The PDK used here is ASAP7 with modified .lib files: the timing, capacitance and power values were changed, while the .lef, .gds and wire RC files are unchanged. All results below are for the modified .lib, and differ from what the original PDK gives.

## config.mk

```make
export PLATFORM = asap7
export DESIGN_NAME = alu_mul_sequencer
export DESIGN_NICKNAME = d
export VERILOG_FILES = /design/src/rtl/alu_mul_sequencer.sv
export SDC_FILE = /design/constraint.sdc
export NUM_CORES = 1
export LEC_CHECK = 0
export ABC_AREA = 1
export BUFFER_PORTS_ARGS = -buffer_cell BUFx2_ASAP7_75t_R
export CORE_UTILIZATION = 45
export CORNER = TC
export DETAILED_ROUTE_END_ITERATION = 10
export PLACE_DENSITY = 0.74
export SYNTH_ARGS = -nofsm -noshare
export SYNTH_HDL_FRONTEND = slang
export SYNTH_SLANG_ARGS = --single-unit
export TC_NLDM_LIB_FILES = /design/modified/asap7sc7p5t_AO_RVT_TT_nldm_211120.lib /design/modified/asap7sc7p5t_INVBUF_RVT_TT_nldm_220122.lib /design/modified/asap7sc7p5t_OA_RVT_TT_nldm_211120.lib /design/modified/asap7sc7p5t_SIMPLE_RVT_TT_nldm_211120.lib /design/modified/asap7sc7p5t_SEQ_RVT_TT_nldm_220123.lib
```

## constraint.sdc

```tcl
# times in ps, capacitances in fF
create_clock -name clk_i -period 670 [get_ports clk_i]
set_input_delay 33.5 -clock clk_i [delete_from_list [all_inputs] [get_ports clk_i]]
set_output_delay 33.5 -clock clk_i [all_outputs]
set_load 10 [all_outputs]
```

## src/rtl/alu_mul_sequencer.sv

```systemverilog
// Iterative shift-add multiplier that drives the shared ALU with ADD operations
// and returns the low WIDTH bits of the product.
//
// state    | meaning
// ---------+-------------------------------------------------------------
// S_IDLE   | waiting for START; ALU outputs parked at zero
// S_ITER   | one partial-product add per granted ALU cycle
// S_FINISH | DONE pulse; accumulator copied into PRODUCT at end of cycle
module alu_mul_sequencer #(
  parameter int WIDTH = 64,
  parameter int CNT_W = 7
) (
  input  logic             clk_i,
  input  logic             reset_i,
  input  logic             start_i,
  input  logic [WIDTH-1:0] multiplicand_i,
  input  logic [WIDTH-1:0] multiplier_i,
  output logic             busy_o,
  output logic             done_o,
  output logic [WIDTH-1:0] product_o,
  output logic             product_zero_o,
  output logic             alu_req_o,
  input  logic             alu_gnt_i,
  output logic [WIDTH-1:0] alu_a_o,
  output logic [WIDTH-1:0] alu_b_o,
  output logic [3:0]       alu_control_o,
  input  logic [WIDTH-1:0] alu_result_i
);

  localparam logic [3:0] ALU_ADD = 4'b0010;
  localparam logic [3:0] ALU_NOP = 4'b0000;
  localparam logic [CNT_W-1:0] CNT_LAST = CNT_W'(WIDTH - 1);

  typedef enum logic [1:0] {
    S_IDLE,
    S_ITER,
    S_FINISH
  } state_t;

  state_t           state_q, state_d;
  logic [WIDTH-1:0] acc_q, acc_d;
  logic [WIDTH-1:0] mcand_q, mcand_d;
  logic [WIDTH-1:0] mplier_q, mplier_d;
  logic [CNT_W-1:0] cnt_q, cnt_d;
  logic [WIDTH-1:0] product_q, product_d;
  logic             product_zero_q, product_zero_d;

  logic             busy, done, alu_req;
  logic [WIDTH-1:0] alu_a, alu_b;
  logic [3:0]       alu_control;
  logic [WIDTH-1:0] mplier_shr;

  assign mplier_shr = mplier_q >> 1;

  // Next-state, datapath updates and state-decoded outputs.
  always_comb begin
    state_d        = state_q;
    acc_d          = acc_q;
    mcand_d        = mcand_q;
    mplier_d       = mplier_q;
    cnt_d          = cnt_q;
    product_d      = product_q;
    product_zero_d = product_zero_q;
    busy           = 1'b0;
    done           = 1'b0;
    alu_req        = 1'b0;
    alu_a          = '0;
    alu_b          = '0;
    alu_control    = ALU_NOP;

    case (state_q)
      S_IDLE: begin
        if (start_i) begin
          mcand_d  = multiplicand_i;
          mplier_d = multiplier_i;
          acc_d    = '0;
          cnt_d    = '0;
          // A zero multiplier skips the ALU entirely; acc is already zero.
          state_d  = (multiplier_i != '0) ? S_ITER : S_FINISH;
        end
      end

      S_ITER: begin
        busy        = 1'b1;
        alu_req     = 1'b1;
        alu_a       = acc_q;
        alu_b       = mplier_q[0] ? mcand_q : '0;
        alu_control = ALU_ADD;
        if (alu_gnt_i) begin
          acc_d    = alu_result_i;
          mcand_d  = mcand_q << 1;
          mplier_d = mplier_shr;
          cnt_d    = cnt_q + 1'b1;
          // Stop as soon as no multiplier bits remain, so latency tracks the MSB.
          if ((mplier_shr == '0) || (cnt_q == CNT_LAST)) begin
            state_d = S_FINISH;
          end
        end
      end

      S_FINISH: begin
        busy           = 1'b1;
        done           = 1'b1;
        product_d      = acc_q;
        product_zero_d = (acc_q == '0);
        state_d        = S_IDLE;
      end

      default: begin
        state_d = S_IDLE;
      end
    endcase
  end

  // State and datapath registers with synchronous reset.
  always_ff @(posedge clk_i) begin
    if (reset_i) begin
      state_q        <= S_IDLE;
      acc_q          <= '0;
      mcand_q        <= '0;
      mplier_q       <= '0;
      cnt_q          <= '0;
      product_q      <= '0;
      product_zero_q <= 1'b1;
    end else begin
      state_q        <= state_d;
      acc_q          <= acc_d;
      mcand_q        <= mcand_d;
      mplier_q       <= mplier_d;
      cnt_q          <= cnt_d;
      product_q      <= product_d;
      product_zero_q <= product_zero_d;
    end
  end

  assign busy_o         = busy;
  assign done_o         = done;
  assign alu_req_o      = alu_req;
  assign alu_a_o        = alu_a;
  assign alu_b_o        = alu_b;
  assign alu_control_o  = alu_control;
  assign product_o      = product_q;
  assign product_zero_o = product_zero_q;

endmodule

```

## asap7_excerpts/config.mk

```make
# From asap7/config.mk (excerpt)
# A value set with ?= is a default, which the design's own settings replace.
export DONT_USE_CELLS          = *x1p*_ASAP7* *xp*_ASAP7*
export DONT_USE_CELLS          += SDF* ICG*
export IO_PLACER_H             ?= M4
export IO_PLACER_V             ?= M5
export PLACE_DENSITY ?= 0.60
export MIN_ROUTING_LAYER       ?= M2
export MIN_CLK_ROUTING_LAYER   ?= M4
export MAX_ROUTING_LAYER       ?= M7
```

## asap7_excerpts/tech.lef

```lef
# From asap7/lef/asap7_tech_1x_201209.lef (excerpt)
LAYER M1
  TYPE ROUTING ;
  DIRECTION VERTICAL ;
  PITCH 0.036 ;
  WIDTH 0.018 ;
END M1
LAYER M2
  TYPE ROUTING ;
  DIRECTION HORIZONTAL ;
  WIDTH 0.018 ;
  PITCH 0.045 0.036 ;
END M2
LAYER M3
  TYPE ROUTING ;
  DIRECTION VERTICAL ;
  PITCH 0.036 ;
  WIDTH 0.018 ;
END M3
LAYER M4
  TYPE ROUTING ;
  DIRECTION HORIZONTAL ;
  PITCH 0.048 ;
  WIDTH 0.024 ;
END M4
LAYER M5
  TYPE ROUTING ;
  DIRECTION VERTICAL ;
  PITCH 0.048 ;
  WIDTH 0.024 ;
END M5
LAYER M6
  TYPE ROUTING ;
  DIRECTION HORIZONTAL ;
  PITCH 0.064 ;
  WIDTH 0.032 ;
END M6
LAYER M7
  TYPE ROUTING ;
  DIRECTION VERTICAL ;
  PITCH 0.064 ;
  WIDTH 0.032 ;
  TYPE ROUTING ;
  DIRECTION VERTICAL ;
END M7
# From asap7/lef/asap7sc7p5t_28_R_1x_220121a.lef (excerpt)
SITE asap7sc7p5t
  CLASS CORE ;
  SIZE 0.054 BY 0.270 ;
END asap7sc7p5t
```

## asap7_excerpts/setRC.tcl

```tcl
# From asap7/setRC.tcl (excerpt)
# Resistance in kohm and capacitance in fF, per um of wire. Final timing uses extracted values instead.
set_layer_rc -layer M2 -resistance 4.62311E-02 -capacitance 1.84542E-01
set_layer_rc -layer M3 -resistance 3.63251E-02 -capacitance 1.53955E-01
set_layer_rc -layer M4 -resistance 2.03083E-02 -capacitance 1.89434E-01
set_layer_rc -layer M5 -resistance 1.93005E-02 -capacitance 1.71593E-01
set_layer_rc -layer M6 -resistance 1.18619E-02 -capacitance 1.76146E-01
set_layer_rc -layer M7 -resistance 1.25311E-02 -capacitance 1.47030E-01
set_wire_rc -signal -resistance 3.23151E-02 -capacitance 1.73323E-01
set_wire_rc -clock -resistance 5.13971E-02 -capacitance 1.44549E-01
```

## asap7_excerpts/modified/cells.lib

```liberty
/* modified .lib (not the original values) */
/* An excerpt, not the whole library; the values are the modified ones that the flow read. It holds,
   for a selection of cell families, the type with the most total area after synthesis of the first
   run. Some cells of the worst setup path after synthesis of the first run are included. Delay
   tables are given for some arcs of that path, cut to the rows and columns near its slews and
   loads. Further tables are examples, with their first few index points only. All files have the
   units and conditions of the first. Other cells, attributes and tables are omitted. */
/* /design/modified/asap7sc7p5t_AO_RVT_TT_nldm_211120.lib (modified) */
library (asap7sc7p5t_AO_RVT_TT_nldm_211120) {
  delay_model : table_lookup;
  capacitive_load_unit (1,ff);
  leakage_power_unit : "1pW";
  time_unit : "1ps";
  voltage_unit : "1V";
  input_threshold_pct_fall : 50;
  input_threshold_pct_rise : 50;
  nom_voltage : 0.7;
  output_threshold_pct_fall : 50;
  output_threshold_pct_rise : 50;
  slew_lower_threshold_pct_fall : 10;
  slew_lower_threshold_pct_rise : 10;
  slew_upper_threshold_pct_fall : 90;
  slew_upper_threshold_pct_rise : 90;
  lu_table_template (delay_template_7x7_x1) {
    variable_1 : input_net_transition;
    variable_2 : total_output_net_capacitance;
  }
  cell (AOI21x1_ASAP7_75t_R) {
    area : 0.11664;
    leakage_power () {
      value : 93.9497;
    }
    pin (Y) {
      direction : output;
      function : "(!A1 * !B) + (!A2 * !B)";
      timing () {
        related_pin : "A1";
        timing_sense : negative_unate;
        timing_type : combinational;
        cell_rise (delay_template_7x7_x1) {
          index_1 ("5, 10, 20");
          index_2 ("0.36, 0.72, 1.44");
          values ( \
            "11.9248, 14.1549, 18.4399", \
            "13.745, 15.9539, 20.2646", \
            "16.4608, 19.12, 23.9104" \
          );
        }
      }
    }
    pin (A1) {
      direction : input;
      capacitance : 1.2349;
    }
    pin (A2) {
      direction : input;
      capacitance : 1.06925;
    }
    pin (B) {
      direction : input;
      capacitance : 1.25915;
    }
  }
}
/* /design/modified/asap7sc7p5t_INVBUF_RVT_TT_nldm_220122.lib (modified) */
library (asap7sc7p5t_INVBUF_RVT_TT_nldm_211120) {
  lu_table_template (delay_template_7x7_x1) {
    variable_1 : input_net_transition;
    variable_2 : total_output_net_capacitance;
  }
  cell (BUFx2_ASAP7_75t_R) {
    area : 0.0729;
    leakage_power () {
      value : 57.2989;
    }
    pin (Y) {
      direction : output;
      function : "A";
      timing () {
        related_pin : "A";
        timing_sense : positive_unate;
        timing_type : combinational;
        cell_rise (delay_template_7x7_x1) {
          index_1 ("10, 20, 40, 80");
          index_2 ("1.44, 2.88, 5.76, 11.52, 23.04");
          values ( \
            "32.1949, 37.7796, 48.2475, 67.8103, 106.621", \
            "37.7531, 43.3755, 53.6097, 73.1678, 112.059", \
            "46.9695, 52.768, 63.1089, 82.7507, 121.542", \
            "59.4583, 65.4296, 75.8455, 95.5929, 134.476" \
          );
        }
      }
    }
    pin (A) {
      direction : input;
      capacitance : 0.614421;
    }
  }
  cell (INVx1_ASAP7_75t_R) {
    area : 0.04374;
    leakage_power () {
      value : 28.6489;
    }
    pin (Y) {
      direction : output;
      function : "!A";
      timing () {
        related_pin : "A";
        timing_sense : negative_unate;
        timing_type : combinational;
        cell_rise (delay_template_7x7_x1) {
          index_1 ("40, 80");
          index_2 ("1.44, 2.88");
          values ( \
            "28.3571, 38.6835", \
            "38.5289, 53.0748" \
          );
        }
      }
    }
    pin (A) {
      direction : input;
      capacitance : 0.898896;
    }
  }
  cell (INVx2_ASAP7_75t_R) {
    area : 0.05832;
    pin (Y) {
      direction : output;
      function : "!A";
      timing () {
        related_pin : "A";
        timing_sense : negative_unate;
        timing_type : combinational;
        cell_rise (delay_template_7x7_x1) {
          index_1 ("40, 80, 160");
          index_2 ("2.88, 5.76");
          values ( \
            "27.5144, 38.1013", \
            "37.3224, 52.1974", \
            "50.67, 71.6003" \
          );
        }
      }
    }
    pin (A) {
      direction : input;
      capacitance : 1.72957;
    }
  }
}
/* /design/modified/asap7sc7p5t_OA_RVT_TT_nldm_211120.lib (modified) */
library (asap7sc7p5t_OA_RVT_TT_nldm_211120) {
  lu_table_template (delay_template_7x7_x1) {
    variable_1 : input_net_transition;
    variable_2 : total_output_net_capacitance;
  }
  power_lut_template (power_template_7x7_x1) {
    variable_1 : input_transition_time;
    variable_2 : total_output_net_capacitance;
  }
  cell (OA21x2_ASAP7_75t_R) {
    area : 0.10206;
    leakage_power () {
      value : 67.5724;
    }
    pin (Y) {
      direction : output;
      function : "(A1 * B) + (A2 * B)";
      timing () {
        related_pin : "A1";
        timing_sense : positive_unate;
        timing_type : combinational;
        cell_rise (delay_template_7x7_x1) {
          index_1 ("5, 10");
          index_2 ("1.44, 2.88");
          values ( \
            "35.9697, 42.2587", \
            "38.5632, 44.848" \
          );
        }
      }
      internal_power () {
        related_pin : "B";
        when : "(!A1 * A2)";
        rise_power (power_template_7x7_x1) {
          index_1 ("5, 10");
          index_2 ("1.44, 2.88");
          values ( \
            "0.190512, 0.199718", \
            "0.18645, 0.195379" \
          );
        }
      }
    }
    pin (A1) {
      direction : input;
      capacitance : 0.582418;
    }
    pin (A2) {
      direction : input;
      capacitance : 0.614136;
    }
    pin (B) {
      direction : input;
      capacitance : 0.601287;
    }
  }
}
/* /design/modified/asap7sc7p5t_SIMPLE_RVT_TT_nldm_211120.lib (modified) */
library (asap7sc7p5t_SIMPLE_RVT_TT_nldm_211120) {
  lu_table_template (delay_template_7x7_x1) {
    variable_1 : input_net_transition;
    variable_2 : total_output_net_capacitance;
  }
  power_lut_template (power_template_7x7_x1) {
    variable_1 : input_transition_time;
    variable_2 : total_output_net_capacitance;
  }
  cell (AND3x1_ASAP7_75t_R) {
    area : 0.08748;
    leakage_power () {
      value : 45.342;
    }
    pin (Y) {
      direction : output;
      function : "(A * B * C)";
      timing () {
        related_pin : "A";
        timing_sense : positive_unate;
        timing_type : combinational;
        cell_rise (delay_template_7x7_x1) {
          index_1 ("5, 10, 20");
          index_2 ("0.72, 1.44");
          values ( \
            "38.3306, 44.9498", \
            "40.5983, 47.3002", \
            "45.6139, 52.1232" \
          );
        }
      }
    }
    pin (A) {
      direction : input;
      capacitance : 0.737194;
    }
    pin (B) {
      direction : input;
      capacitance : 0.691269;
    }
    pin (C) {
      direction : input;
      capacitance : 0.690362;
    }
  }
  cell (NAND2x1_ASAP7_75t_R) {
    area : 0.08748;
    leakage_power () {
      value : 49.2672;
    }
    pin (Y) {
      direction : output;
      function : "(!A) + (!B)";
      timing () {
        related_pin : "A";
        timing_sense : negative_unate;
        timing_type : combinational;
        cell_rise (delay_template_7x7_x1) {
          index_1 ("5, 10, 20");
          index_2 ("0.72, 1.44, 2.88");
          values ( \
            "18.575, 23.8809, 34.2298", \
            "21.6456, 27.1257, 37.44", \
            "28.1938, 33.5706, 44.0127" \
          );
        }
      }
    }
    pin (A) {
      direction : input;
      capacitance : 1.14861;
    }
    pin (B) {
      direction : input;
      capacitance : 1.14878;
    }
  }
  cell (NOR2x1_ASAP7_75t_R) {
    area : 0.08748;
    leakage_power () {
      value : 36.1076;
    }
    pin (Y) {
      direction : output;
      function : "(!A * !B)";
      timing () {
        related_pin : "B";
        timing_sense : negative_unate;
        timing_type : combinational;
        cell_fall (delay_template_7x7_x1) {
          index_1 ("20, 40, 80, 160");
          index_2 ("2.88, 5.76, 11.52");
          values ( \
            "22.4497, 33.1079, 54.2614", \
            "29.6109, 41.125, 62.2273", \
            "39.668, 55.0339, 78.7799", \
            "53.4396, 74.6823, 106.331" \
          );
        }
      }
      internal_power () {
        related_pin : "B";
        rise_power (power_template_7x7_x1) {
          index_1 ("5, 10");
          index_2 ("0.72, 1.44");
          values ( \
            "0.223519, 0.2279", \
            "0.216433, 0.223173" \
          );
        }
      }
    }
    pin (A) {
      direction : input;
      capacitance : 1.07146;
    }
    pin (B) {
      direction : input;
      capacitance : 1.08838;
    }
  }
  cell (OR3x1_ASAP7_75t_R) {
    area : 0.08748;
    leakage_power () {
      value : 41.4903;
    }
    pin (Y) {
      direction : output;
      function : "(A) + (B) + (C)";
      timing () {
        related_pin : "A";
        timing_sense : positive_unate;
        timing_type : combinational;
        cell_rise (delay_template_7x7_x1) {
          index_1 ("5, 10");
          index_2 ("0.72, 1.44, 2.88");
          values ( \
            "25.6781, 31.5844, 42.8088", \
            "28.9122, 34.8074, 46.0494" \
          );
        }
      }
    }
    pin (A) {
      direction : input;
      capacitance : 0.615169;
    }
    pin (B) {
      direction : input;
      capacitance : 0.575184;
    }
    pin (C) {
      direction : input;
      capacitance : 0.575482;
    }
  }
  cell (TIELOx1_ASAP7_75t_R) {
    area : 0.04374;
    leakage_power () {
      value : 0.596012;
    }
    pin (L) {
      direction : output;
      function : "0";
    }
  }
  cell (XNOR2x2_ASAP7_75t_R) {
    area : 0.16038;
    leakage_power () {
      value : 104.076;
    }
    pin (Y) {
      direction : output;
      function : "(A * B) + (!A * !B)";
      timing () {
        related_pin : "A";
        timing_sense : positive_unate;
        timing_type : combinational;
        when : "B";
        cell_rise (delay_template_7x7_x1) {
          index_1 ("5, 10, 20");
          index_2 ("1.44, 2.88");
          values ( \
            "32.8458, 38.389", \
            "34.5776, 40.1201", \
            "37.9497, 43.4738" \
          );
        }
      }
    }
    pin (A) {
      direction : input;
      capacitance : 0.943475;
    }
    pin (B) {
      direction : input;
      capacitance : 0.912138;
    }
  }
}
/* /design/modified/asap7sc7p5t_SEQ_RVT_TT_nldm_220123.lib (modified) */
library (asap7sc7p5t_SEQ_RVT_TT_nldm_220123) {
  lu_table_template (delay_template_7x7) {
    variable_1 : input_net_transition;
    variable_2 : total_output_net_capacitance;
  }
  power_lut_template (passive_power_template_7x1) {
    variable_1 : input_transition_time;
  }
  cell (DFFHQNx1_ASAP7_75t_R) {
    area : 0.2916;
    leakage_power () {
      value : 80.4079;
    }
    pin (QN) {
      direction : output;
      function : "IQN";
      timing () {
        related_pin : "CLK";
        timing_sense : non_unate;
        timing_type : rising_edge;
        cell_fall (delay_template_7x7) {
          index_1 ("5, 10");
          index_2 ("2.88, 5.76, 11.52");
          values ( \
            "67.1972, 81.3632, 104.883", \
            "69.1787, 83.3452, 106.859" \
          );
        }
      }
    }
    pin (CLK) {
      direction : input;
      capacitance : 0.541199;
      internal_power () {
        when : "(!D * !QN)";
        fall_power (passive_power_template_7x1) {
          index_1 ("5, 10");
          values ( \
            "0.4935, 0.490548" \
          );
        }
      }
    }
    pin (D) {
      direction : input;
      capacitance : 0.637057;
    }
    ff (IQN,IQNN) {
      clocked_on : "CLK";
      next_state : "!D";
    }
  }
}
```

# results with the modified .lib
---- After elaboration in Yosys (flattened, before gate mapping) ----
Index checks and enable logic that the tools add are counted.
storage, ports and cells
  memory bits (writable) .................. 0
  memories ................................ 0
  flip-flop bits (word level) ............. 266
  logic and storage cells ................. 47
  bits in latches ......................... 0
  bits in read-only memories .............. 0
  input port bits ......................... 196
operators by class
  add/sub/neg operators ................... 1
  eq/ne operators ......................... 6
  shift-type cells ........................ 0
  divide/modulo/power cells ............... 0
  $mul .................................... 0
  reduce and logical (&&, ||, !) cells .... 9
  bitwise gates (word level) .............. 0
  multiplexer cells ....................... 24
  order comparisons ....................... 0
operators by type and width
  kind                                           count
  2-to-1 mux 64 bit                              9
  one-hot mux 64 bit (2 select lines)            3
  zero test 64 bit                               2
  nonzero test 64 bit                            1
  2-to-1 mux 7 bit                               2
  one-hot mux 7 bit (2 select lines)             1
  2-to-1 mux 2 bit                               5
  adder 7 x 1 -> 7 bit, second input constant    1
  == test 7 x 6 -> 1 bit, second input constant  1
  inequality test 2 bit, second input constant   3
  AND reduction 3 bit                            2
  one-hot mux 2 bit (2 select lines)             1
  2-to-1 mux 1 bit                               3
  == test 2 x 1 -> 1 bit, second input constant  1
  == test 2 bit, second input constant           1
  zero test 2 bit                                1
  nonzero test 2 bit                             1
  OR reduction 2 bit                             1
  logical OR 1 bit                               1

---- Longest topological paths before layout ----
Gate-level depths: netlist of the first run.
  word-level depth ........................ 5
  mapped depth ............................ 11

---- Least setup slack after synthesis of the first run ----
Ideal clock, no wire load.
  kind .................................... register -> output
  from .................................... register state_q[1]
  to ...................................... output port alu_a_o[10]
  arrival time ............................ 456.5 ps
  path slack .............................. 180.0 ps
  data required time ...................... 636.5 ps
  stages on the path, launching flop included .. 8
  path through ............................ DFFHQNx1 INVx1 NOR2x1 INVx2 BUFx2 BUFx2 BUFx2 NOR2x1
on the way
  longest elaborated chain between the ends .. 2
ends and longest elaborated chain
  item                      line  RTL
  start: declaration        40    state_t state_q, state_d;
  start signal: assignment  126   state_q <= state_d;
  == test 2 x 1 -> 1 bit    71    case (state_q)
  2-to-1 mux 64 bit         71
  end: declaration          24    output logic [WIDTH-1:0] alu_a_o,
Every way passes these cells.

---- Worst setup path in the final report of the first run ----
  from .................................... register state_q[1]
  to ...................................... output port alu_b_o[57]
on the way
  longest elaborated chain between the ends .. 2
ends and longest elaborated chain
  item                    line  RTL
  == test 2 x 1 -> 1 bit  71
  2-to-1 mux 64 bit       71
  end: declaration        25    output logic [WIDTH-1:0] alu_b_o,
Every way passes these cells.

---- The excerpt's cells in the synthesized netlist of the first run ----
instances and area
  cell                           count  area (um^2)
  DFFHQNx1                       266    77.566
  NOR2x1                         370    32.368
  OA21x2                         192    19.596
  AOI21x1                        121    14.113
  INVx1                          291    12.728
  BUFx2                          111    8.092
  AND3x1                         69     6.036
  OR3x1                          62     5.424
  NAND2x1                        61     5.336
  XNOR2x2                        1      0.160
  INVx2                          2      0.117
  TIELOx1                        1      0.044
  types not in the excerpt (15)  194    24.422
  all cells                      1741   206.001

---- Slew, load and delay along the worst setup path after synthesis of the first run ----
Ideal clock, no wire load.
launch
  kind .................................... register -> output
  clock arrival at the launching flip-flop .. 0.0 ps
arcs
  cell      timing arc  edges         slew at the input (ps)  fanout  load (fF)  arc delay (ps)
  DFFHQNx1  CLK to QN   rise to fall  0.0                     3       3.08       66.2
  INVx1     A to Y      fall to rise  41.3                    2       2.12       33.6
  NOR2x1    B to Y      rise to fall  39.4                    4       3.57       32.1
  INVx2     A to Y      fall to rise  40.3                    3       3.42       29.6
  BUFx2     A to Y      rise to rise  34.2                    10      7.49       66.2
  BUFx2     A to Y      rise to rise  62.3                    10      5.68       69.9
  BUFx2     A to Y      rise to rise  50.5                    10      10.88      83.9
  NOR2x1    B to Y      rise to fall  87.5                    1       10.00      74.9
at the end point
  arrival time ............................ 456.5 ps
  data required time ...................... 636.5 ps
  path slack .............................. 180.0 ps

# results with the modified .lib
==> flow_metrics.tcl, run 1 <==
set metrics [dict create \
    slew_violations 25 \
    num_rows 78 \
    fin_util_pct 62.6 \
    synth_cell_type_count 27 \
    path_max_fanout 68 \
    numClockSinks 266 \
    grt_pass1_vias 17100 \
    worstMarginPinSlew_ps 356 \
    drt_iter0_markers 387 \
    max_freq_mhz 1510 \
    dieWidth_um 23.4 \
    cp-start-kind "flop" \
    num_vias 18700 \
    maxCapViolCount 0 \
    synth_seq_area_share_pct 37.7 \
    grt-ovfl-total 0 \
    nFillCells 2063 \
    fin_nets 2795 \
    cts_root_buffer "BUFx8" \
    finClkSkew_ps 13.9 \
    clockBufferDepth 3 \
    io_buffer_count 392 \
    path_clk_slew_ps 35 \
    die_h_um 23.4 \
    routabilityCongestion 0.535 \
    synthToLayoutAreaGrowth_pct 36.5 \
    start_util_pct 45.9 \
    finalHoldViolCount 0 \
    grt_max_degree 129 \
    status "finished, violations left" \
    cts_tree "built" \
    coreArea_um2 449 \
    synth-seq-cells 266 \
    grt_pass1_wl_um 8540 \
    ys_warn_count 1 \
    end_kind "output port" \
    clock_latency_ps 159 \
    violations "max-slew violations" \
    required_ps 637 \
    min_period_ps 660 \
    p_leak_nw 119 \
    arrival_ps 627 \
    hold_ws_ps 8.23 \
    period_share_pct 98.5 \
    relSlewSlack_pct -11.3 \
    layout-drive-gt1-share_pct 46.5 \
    routed_wl_um 5710 \
    power_density_nw_per_um2 4510 \
    hpwl_um 3480 \
    post_drt_wl_per_cell_um 2.06 \
    syn_area_um2 206 \
    vias_per_cell 6.77 \
    multiInputGateArea_um2 105 \
    synthCells 1741 \
    setup_violations 0 \
    diodes 0 \
    firstDrtPassIters 4 \
    regArea_um2 77.6 \
    critPathKind "reg -> out" \
    numCtsBuffers 15 \
    drtAntennaViolNets 0 \
    route.detailed.drc 0 \
    min_path_type "in -> reg" \
    ios 396 \
    track_usage_pct 11.5 \
    syn_area_per_cell_um2 0.118 \
    peakVddDrop_mv 4.12 \
    h-tree-depth 1 \
    die_area_um2 547 \
]
## flip-flops by register name, summed over array words and instances, names as in the netlist
signal and count:
acc_q 64, mcand_q 64, mplier_q 64, product_o 64
cnt_q 7, state_q 2, product_zero_o 1
## worst paths after layout
check / from / endpoint / slack (ps) / depth (start not counted)
hold reg to reg: mcand_q[31]$_SDFFE_PP0P_ / mcand_q[31]$_SDFFE_PP0P_ / 83 / 1
setup reg to reg: state_q[0]$_SDFFE_PP0P_ / mcand_q[49]$_SDFFE_PP0P_ / 32 / 8
hold / removal: alu_result_i[60] / acc_q[60]$_SDFFE_PP0P_ / 8 / 6
setup / recovery: state_q[1]$_SDFFE_PP0P_ / alu_b_o[57] / 10 / 5
## through the flow
step | worst slack (ps) | total power [mW] | area, µm² | instances | setup TNS, ps
floorplan | 180 | 0.763 | 206 | 1743 | 0
global placement | 96.6 | 0.819 | 233 | 2176 | 0
detailed placement | 92.2 | 0.821 | 233 | 2176 | 0
CTS | 4.52 | 1.24 | 270 | 2643 | 0
global route | -2.16 | 1.30 | 281 | 2763 | -4.30
finish | 9.92 | 1.27 | 281 | 2763 | 0
## report_power, final
group	switching, mW	internal (mW)
logic	0.242	0.185
registers	0.0268	0.440
clock network	0.183	0.191
total	0.451	0.815
## cell families (layout without fill, tap and decap cells)
kind of cell    count (synthesis)  count (layout)  share of synthesized area (%)
simple gates                  586             586                           25.3
other cells                     1               3                         0.0212
buf+inv                       429            1293                           11.3
flops                         266             266                           37.7
xor+xnor                        1               1                         0.0779
compound gates                458             458                           25.6
## Yosys cell counts
library cell	number	area, µm²
NAND2x1	61	5.34
INVx1	291	12.7
AO31x2	1	0.233
OR3x1	62	5.42
OA211x2	4	0.467
OAI21x1	1	0.117
BUFx3	20	1.75
AND3x1	69	6.04
INVx2	2	0.117
BUFx2	111	8.09
AO21x1	5	0.437
OA21x2	192	19.6
NOR2x2	2	0.292
AOI211x1	5	0.875
AO32x1	63	7.35
BUFx4f	4	0.467
BUFx6f	1	0.146
AOI22x1	66	9.62
NOR3x1	7	1.12
XNOR2x2	1	0.160
AND4x1	11	1.12
NOR2x1	370	32.4
AND2x2	3	0.262
NAND3x1	1	0.160
AOI21x1	121	14.1
DFFHQNx1	266	77.6
TIELOx1	1	0.0437
## cells in the final DEF, fill, tap and decap left out
cell type  count
AOI21x1      121
OA21x2       192
NAND3x1        1
NAND2x1       59
INVx2          3
AND2x2         3
NOR3x1         7
INVx8          2
BUFx16f       17
BUFx8          5
INVx4          1
OA211x2        4
OR3x1         62
AND4x1        11
TIELOx1        3
INVx1        287
BUFx2        942
XNOR2x2        1
BUFx3         14
AND3x1        69
AO21x1         5
AOI22x1       66
NOR2x1       369
BUFx4f         4
AO32x1        63
AO31x2         1
BUFx24         5
INVx3          3
BUFx6f        10
AOI211x1       5
NAND2x2        2
OAI21x1        1
DFFHQNx1     266
NOR2x2         3
## critical path, stage by stage (launching register included)
cell and delay (ps):
DFFHQNx1 88, INVx2 29, NOR2x2 34, BUFx8 90
AND3x1 94, BUFx2 75
## what timing repair did
| action | 4_1_cts | 5_1_grt |
|---|---|---|
| resized for setup | 0 | 11 |
| setup buffers | 0 | 2 |
| endpoints found under the setup margin | 0 | 128 |
| endpoints found under the hold margin | 194 | 96 |
| hold buffers | 442 | 112 |
## metal layers
layer  global-route usage (%)  up-vias  routed length (µm)
M1                          -     7333                   -
M2                       26.3     9755                2020
M3                       23.5     1411                2780
M4                       3.49      212                 685
M5                       2.81        2                 216
M6                          0        0                   0
M7                          0        -                   0
## area by class of cell
type / count / share of cell area, %
clock buffers: 22 / 1.93
clock inverters: 3 / 0.0778
inverters: 293 / 4.66
multi-input cells: 1045 / 37.4
flip-flops and latches: 266 / 27.6
well taps: 156 / 1.62
tie cells: 3 / 0.0467
repair buffers: 975 / 26.6
No activity file was read; power rests on OpenSTA's default activity.
==> run 2: changes to the inputs <==
--- a/config.mk
+++ b/config.mk
@@ -10,7 +10,7 @@
 export CORE_UTILIZATION = 45
 export CORNER = TC
 export DETAILED_ROUTE_END_ITERATION = 10
-export PLACE_DENSITY = 0.74
+export PLACE_DENSITY = 0.77
 export SYNTH_ARGS = -nofsm -noshare
 export SYNTH_HDL_FRONTEND = slang
 export SYNTH_SLANG_ARGS = --single-unit
==> constraint.sdc (replaced) <==
# times in ps, capacitances in fF
create_clock -name clk_i -period 570 [get_ports clk_i]
set_input_delay 28.5 -clock clk_i [delete_from_list [all_inputs] [get_ports clk_i]]
set_output_delay 28.5 -clock clk_i [all_outputs]
set_load 10 [all_outputs]
# results with the modified .lib
==> run 2 against run 1 <==
Net effect:
- the run now ends clean
- critical path depth rose by 3
- global-route usage rose by 0.44 points
- final area rose by 0.13%
- worst hold slack got worse by 4.8 ps
- combinational power rose by 19%
- sequential share of layout area barely moved
- cell count fell by 0.58%
- flip-flop and latch count did not move
- first-iteration DRC count rose by 4.1%
==> flow_metrics.tcl, run 2 (synthesis gave the netlist of run 1 again) <==
set metrics [dict create \
    hpwl_um 3540 \
    critPathBufInv 4 \
    status "completed" \
    slew_violations 0 \
    grt_pass1_wl_um 8820 \
    numCtsBuffers 15 \
    grt-ovfl-total 0 \
    grt_setup_unrepaired "true" \
    max_freq_mhz 1760 \
    h-tree-depth 1 \
    dieWidth_um 23.4 \
    num_vias 18800 \
    routed_wl_um 5910 \
    worst_slack_ps 1.02 \
    layout_commonest_cell "BUFx2" \
    synthToLayoutAreaGrowth_pct 36.7 \
    min_period_ps 569 \
    route.detailed.drc 0 \
    slowest_stage "DFFHQNx1" \
    track_usage_pct 12.0 \
    m4_usage_pct 3.24 \
    grt_use_m3_pct 24.5 \
    cp_cell_sequence "BUFx3 -> NAND2x1 -> NOR2x1 -> BUFx6f -> BUFx24 -> AOI21x1 -> BUFx2 -> AOI21x1" \
    critPathTopFamily "buffers and inverters" \
    dpl-instance-area_um2 234 \
    path_max_fanout 63 \
    fin_nets 2780 \
    critPathMostFrequentCell "AOI21x1" \
    layout-drive-gt1-share_pct 46.1 \
    post_drt_wl_per_cell_um 2.15 \
    die_area_um2 547 \
    p_leak_nw 119 \
    required_ps 709 \
    min_path_cells 6 \
    io_buffer_count 392 \
    num_rows 78 \
    coreArea_um2 449 \
    m2_usage_pct 27.4 \
    ff2ff_path_depth 8 \
    path_clk_slew_ps 36 \
    nFillCells 1901 \
    grt_pass1_vias 17300 \
    end_kind "flop" \
    holdCritStartpoint "alu_result_i[1]" \
    busiest_layer "M2" \
    peakVddDrop_mv 4.38 \
    clockBufferDepth 3 \
    final_area_um2 282 \
    critPathKind "reg -> reg" \
    firstDrtPassIters 4 \
    r2r_slack_ps 1 \
    whs_endpoint "acc_q[1]$_SDFFE_PP0P_" \
    start_util_pct 45.9 \
    diodes 0 \
    power_density_nw_per_um2 5240 \
    cts_root_buffer "BUFx8" \
    finalHoldViolCount 0 \
    vias_per_cell 6.86 \
    drt_iter0_markers 403 \
    finClkSkew_ps 14.0 \
    arrival_ps 708 \
    clock_latency_ps 159 \
    multiInputGateArea_um2 105 \
    stdcell_count 2747 \
    routabilityCongestion 0.545 \
    cp-start-kind "flop" \
    drtAntennaViolNets 0 \
    ios 396 \
    regArea_um2 77.6 \
    placed_cells 2184 \
    pre_cts_ws_ps 42.6 \
    timing.rr.end "mcand_q[50]$_SDFFE_PP0P_" \
    r2r_start "state_q[1]$_SDFFE_PP0P_" \
    grt_max_degree 126 \
    worst_path_largest_cell_delay_ps 75 \
    min_path_type "in -> reg" \
    maxCapViolCount 0 \
    period_share_pct 99.8 \
    relSlewSlack_pct 19.1 \
    cts_tree "built" \
    numClockSinks 266 \
    layout_common_cells "870 x BUFx2, 368 x NOR2x1, 287 x INVx1" \
    die_h_um 23.4 \
    worstMarginPinSlew_ps 259 \
    setup_violations 0 \
]
==> run 2: layout make-up <==
type / count / share of cell area [%]
clock buffer: 20 / 1.73
multi-input combinational: 1045 / 37.4
inverter: 293 / 4.66
tap: 156 / 1.62
tie: 3 / 0.0466
timing repair inverter: 1 / 0.0311
timing repair buffer: 959 / 26.9
clock inverter: 4 / 0.114
sequential: 266 / 27.5
==> run 2: how the worst max path moves through the flow <==
stage | cells after the start | slack [ps] | endpoint | from
2_1_floorplan | 7 | 85 | alu_a_o[10] | state_q[1]$_SDFFE_PP0P_
3_3_place_gp | 6 | 53 | mplier_q[47]$_SDFFE_PP0P_ | state_q[1]$_SDFFE_PP0P_
3_5_place_dp | 6 | 43 | mplier_q[44]$_SDFFE_PP0P_ | state_q[1]$_SDFFE_PP0P_
4_1_cts | 7 | -2 | alu_b_o[62] | state_q[1]$_SDFFE_PP0P_
5_1_grt | 5 | -10 | alu_b_o[59] | state_q[1]$_SDFFE_PP0P_
6_report | 8 | 1 | mcand_q[50]$_SDFFE_PP0P_ | state_q[1]$_SDFFE_PP0P_
==> run 2: tightest hold or removal path, delay by kind of cell <==
kind            cells  cell delay (ps)
compound gates      1               17
buf+inv             4              128
simple gates        1               11
==> run 2: power breakdown <==
part	internal, mW	leakage, nW	switching (mW)
sequential	0.517	20.7	0.0318
clock	0.203	3.31	0.215
combinational	0.220	95.5	0.288
total	0.940	119	0.535
==> run 2: what timing repair did <==
item / in CTS / in global routing
hold buffers: 443 / 84
resized for setup: 11 / 70
pin swaps: 0 / 8
hold endpoints to repair: 195 / 58
setup buffers: 1 / 4
setup endpoints to repair: 131 / 132
cloned: 2 / 5
==> run 2: routing by layer <==
metal  wire [µm]  up-vias
M5           238        0
M4           721      233
M1             -     7302
M6             0        0
M2          2040     9743
M3          2920     1569
M7             0        -
==> run 2: stage by stage <==
step           util, %  setup TNS, ps  total power, mW  hold WS [ps]
6_report          62.7              0             1.48          3.44
3_5_place_dp      52.0              0            0.971          76.6
2_1_floorplan        -              0            0.897          41.3
4_1_cts           60.6          -1.99             1.45         -51.3
5_1_grt           62.7           -101             1.51          2.37
3_3_place_gp      52.0              0            0.968          76.3
==> run 3: changes to the inputs <==
--- a/config.mk
+++ b/config.mk
@@ -10,7 +10,9 @@
 export CORE_UTILIZATION = 45
 export CORNER = TC
 export DETAILED_ROUTE_END_ITERATION = 10
+export HOLD_SLACK_MARGIN = 12.0
 export PLACE_DENSITY = 0.77
+export RECOVER_POWER = 100
 export SYNTH_ARGS = -nofsm -noshare
 export SYNTH_HDL_FRONTEND = slang
 export SYNTH_SLANG_ARGS = --single-unit
# results with the modified .lib
==> run 3 against run 2 <==
Net effect:
- the flow now finishes with violations (negative setup slack)
- die area unchanged
- global-route usage about the same
- clock power about the same
- critical path type unchanged
- critical endpoint is now mcand_q[11]$_SDFFE_PP0P_
==> flow_metrics.tcl, run 3 (synthesis gave the netlist of run 1 again) <==
set metrics [dict create \
    status "finished, violations left" \
    violations "negative setup slack" \
    firstDrtPassIters 4 \
    min_path_cells 6 \
    hpwl_um 3540 \
    dieWidth_um 23.4 \
    path_max_fanout 41 \
    io_buffer_count 392 \
    drtAntennaViolNets 0 \
    cp_cell_sequence "BUFx3 -> NAND2x1 -> NOR2x1 -> NOR2x2 -> INVx8 -> BUFx6f -> NOR2x1 -> AOI21x1 -> BUFx2 -> AOI21x1" \
    coreArea_um2 449 \
    cts_tree "built" \
    routabilityCongestion 0.545 \
    num_rows 78 \
    critPathTopFamily "buffers and inverters" \
    routed_wl_um 6300 \
    fin_util_pct 64.9 \
    cts_root_buffer "BUFx8" \
    ios 396 \
    total_power_mw 1.50 \
    period_share_pct 100 \
    finClkSkew_ps 12.4 \
    nFillCells 1785 \
    dpl-instance-area_um2 234 \
    hold_ws_ps 12.0 \
    arrival_ps 701 \
    worstMarginPinSlew_ps 245 \
    grt_max_degree 126 \
    track_usage_pct 12.0 \
    ff2ff_path_depth 10 \
    drt_iter0_markers 338 \
    die_h_um 23.4 \
    slowest_stage "BUFx6f" \
    critPathBufInv 4 \
    cp-start-kind "flop" \
    worst_slack_ps -0.615 \
    num_vias 19800 \
    finalHoldViolCount 0 \
    max_freq_mhz 1750 \
    critPathKind "reg -> reg" \
    clockBufferDepth 3 \
    grt_setup_unrepaired "true" \
    end_kind "flop" \
    path_clk_slew_ps 32 \
    layout_common_cells "1,015 x BUFx2, 367 x NOR2x1, 287 x INVx1" \
    grt-ovfl-total 0 \
    fin_nets 2917 \
    pre_cts_ws_ps 42.6 \
    numCtsBuffers 15 \
    relSlewSlack_pct 23.4 \
    layout_commonest_cell "BUFx2" \
    layout-drive-gt1-share_pct 48.9 \
    min_period_ps 571 \
    route.detailed.drc 0 \
    setup_violations 1 \
    die_area_um2 547 \
    slew_violations 0 \
    p_leak_nw 124 \
    start_util_pct 45.9 \
    diodes 0 \
    worst_path_largest_cell_delay_ps 87 \
    h-tree-depth 1 \
    grt_pass1_wl_um 8810 \
    maxCapViolCount 0 \
    numClockSinks 266 \
    final_area_um2 292 \
    synthToLayoutAreaGrowth_pct 41.6 \
    min_path_type "in -> reg" \
    power_density_nw_per_um2 5140 \
    vias_per_cell 6.85 \
    peakVddDrop_mv 4.42 \
    grt_pass1_vias 17400 \
    post_drt_wl_per_cell_um 2.18 \
    clock_latency_ps 159 \
    required_ps 701 \
    cp.depth 10 \
]
## run 3: timing repair
item	CTS	global route
cloned	2	4
setup buffers	1	2
pin swaps	0	24
hold buffers	443	224
resized for setup	11	68
hold endpoints to repair	196	146
endpoints found under the setup margin	131	149
## run 3: cell type report
class	instances	area (µm²)	area share, %
Tie cell	3	0.131	0.0450
Clock inverter	4	0.321	0.110
Clock buffer	20	4.87	1.67
Sequential cell	266	77.6	26.6
Tap cell	156	4.55	1.56
Multi-Input combinational cell	1045	105	36.1
Timing Repair Buffer	1097	85.7	29.4
Inverter	293	13.1	4.50
## run 3: final timing paths
| check | from | endpoint | slack [ps] |
|---|---|---|---|
| worst max-delay path | state_q[1]$_SDFFE_PP0P_ | mcand_q[11]$_SDFFE_PP0P_ | -0.6 |
| worst min register to register | cnt_q[5]$_SDFFE_PP0P_ | cnt_q[5]$_SDFFE_PP0P_ | 91 |
| worst max register to register | state_q[1]$_SDFFE_PP0P_ | mcand_q[11]$_SDFFE_PP0P_ | -0.6 |
| worst min-delay path | multiplicand_i[38] | mcand_q[38]$_SDFFE_PP0P_ | 12 |
## run 3: metal layers
| layer | track usage (%) | wire length, µm | vias up |
|---|---|---|---|
| M1 | - | - | 7576 |
| M2 | 27.1 | 2050 | 10200 |
| M3 | 24.8 | 3180 | 1753 |
| M4 | 3.41 | 804 | 257 |
| M5 | 2.91 | 270 | 0 |
| M6 | 0 | 0 | 0 |
| M7 | 0 | 0 | - |
## run 3: power by group
group	total [mW]	internal [mW]	leakage, nW	switching (mW)
clock	0.420	0.203	3.31	0.217
sequential	0.549	0.517	20.7	0.0324
combinational	0.531	0.235	100	0.296
total	1.50	0.955	124	0.545
## run 3: metrics by stage
step / TNS, ps / cells
finish: -0.615 / 2884
global route: -169 / 2884
CTS: -1.99 / 2654
detailed placement: 0 / 2184
global placement: 0 / 2184
floorplan: 0 / 1743
## run 3: worst min-delay path, cell delays in order
cell	delay, ps
BUFx2	27
BUFx2	34
BUFx2	34
AOI211x1	20
BUFx2	35
NOR2x1	11
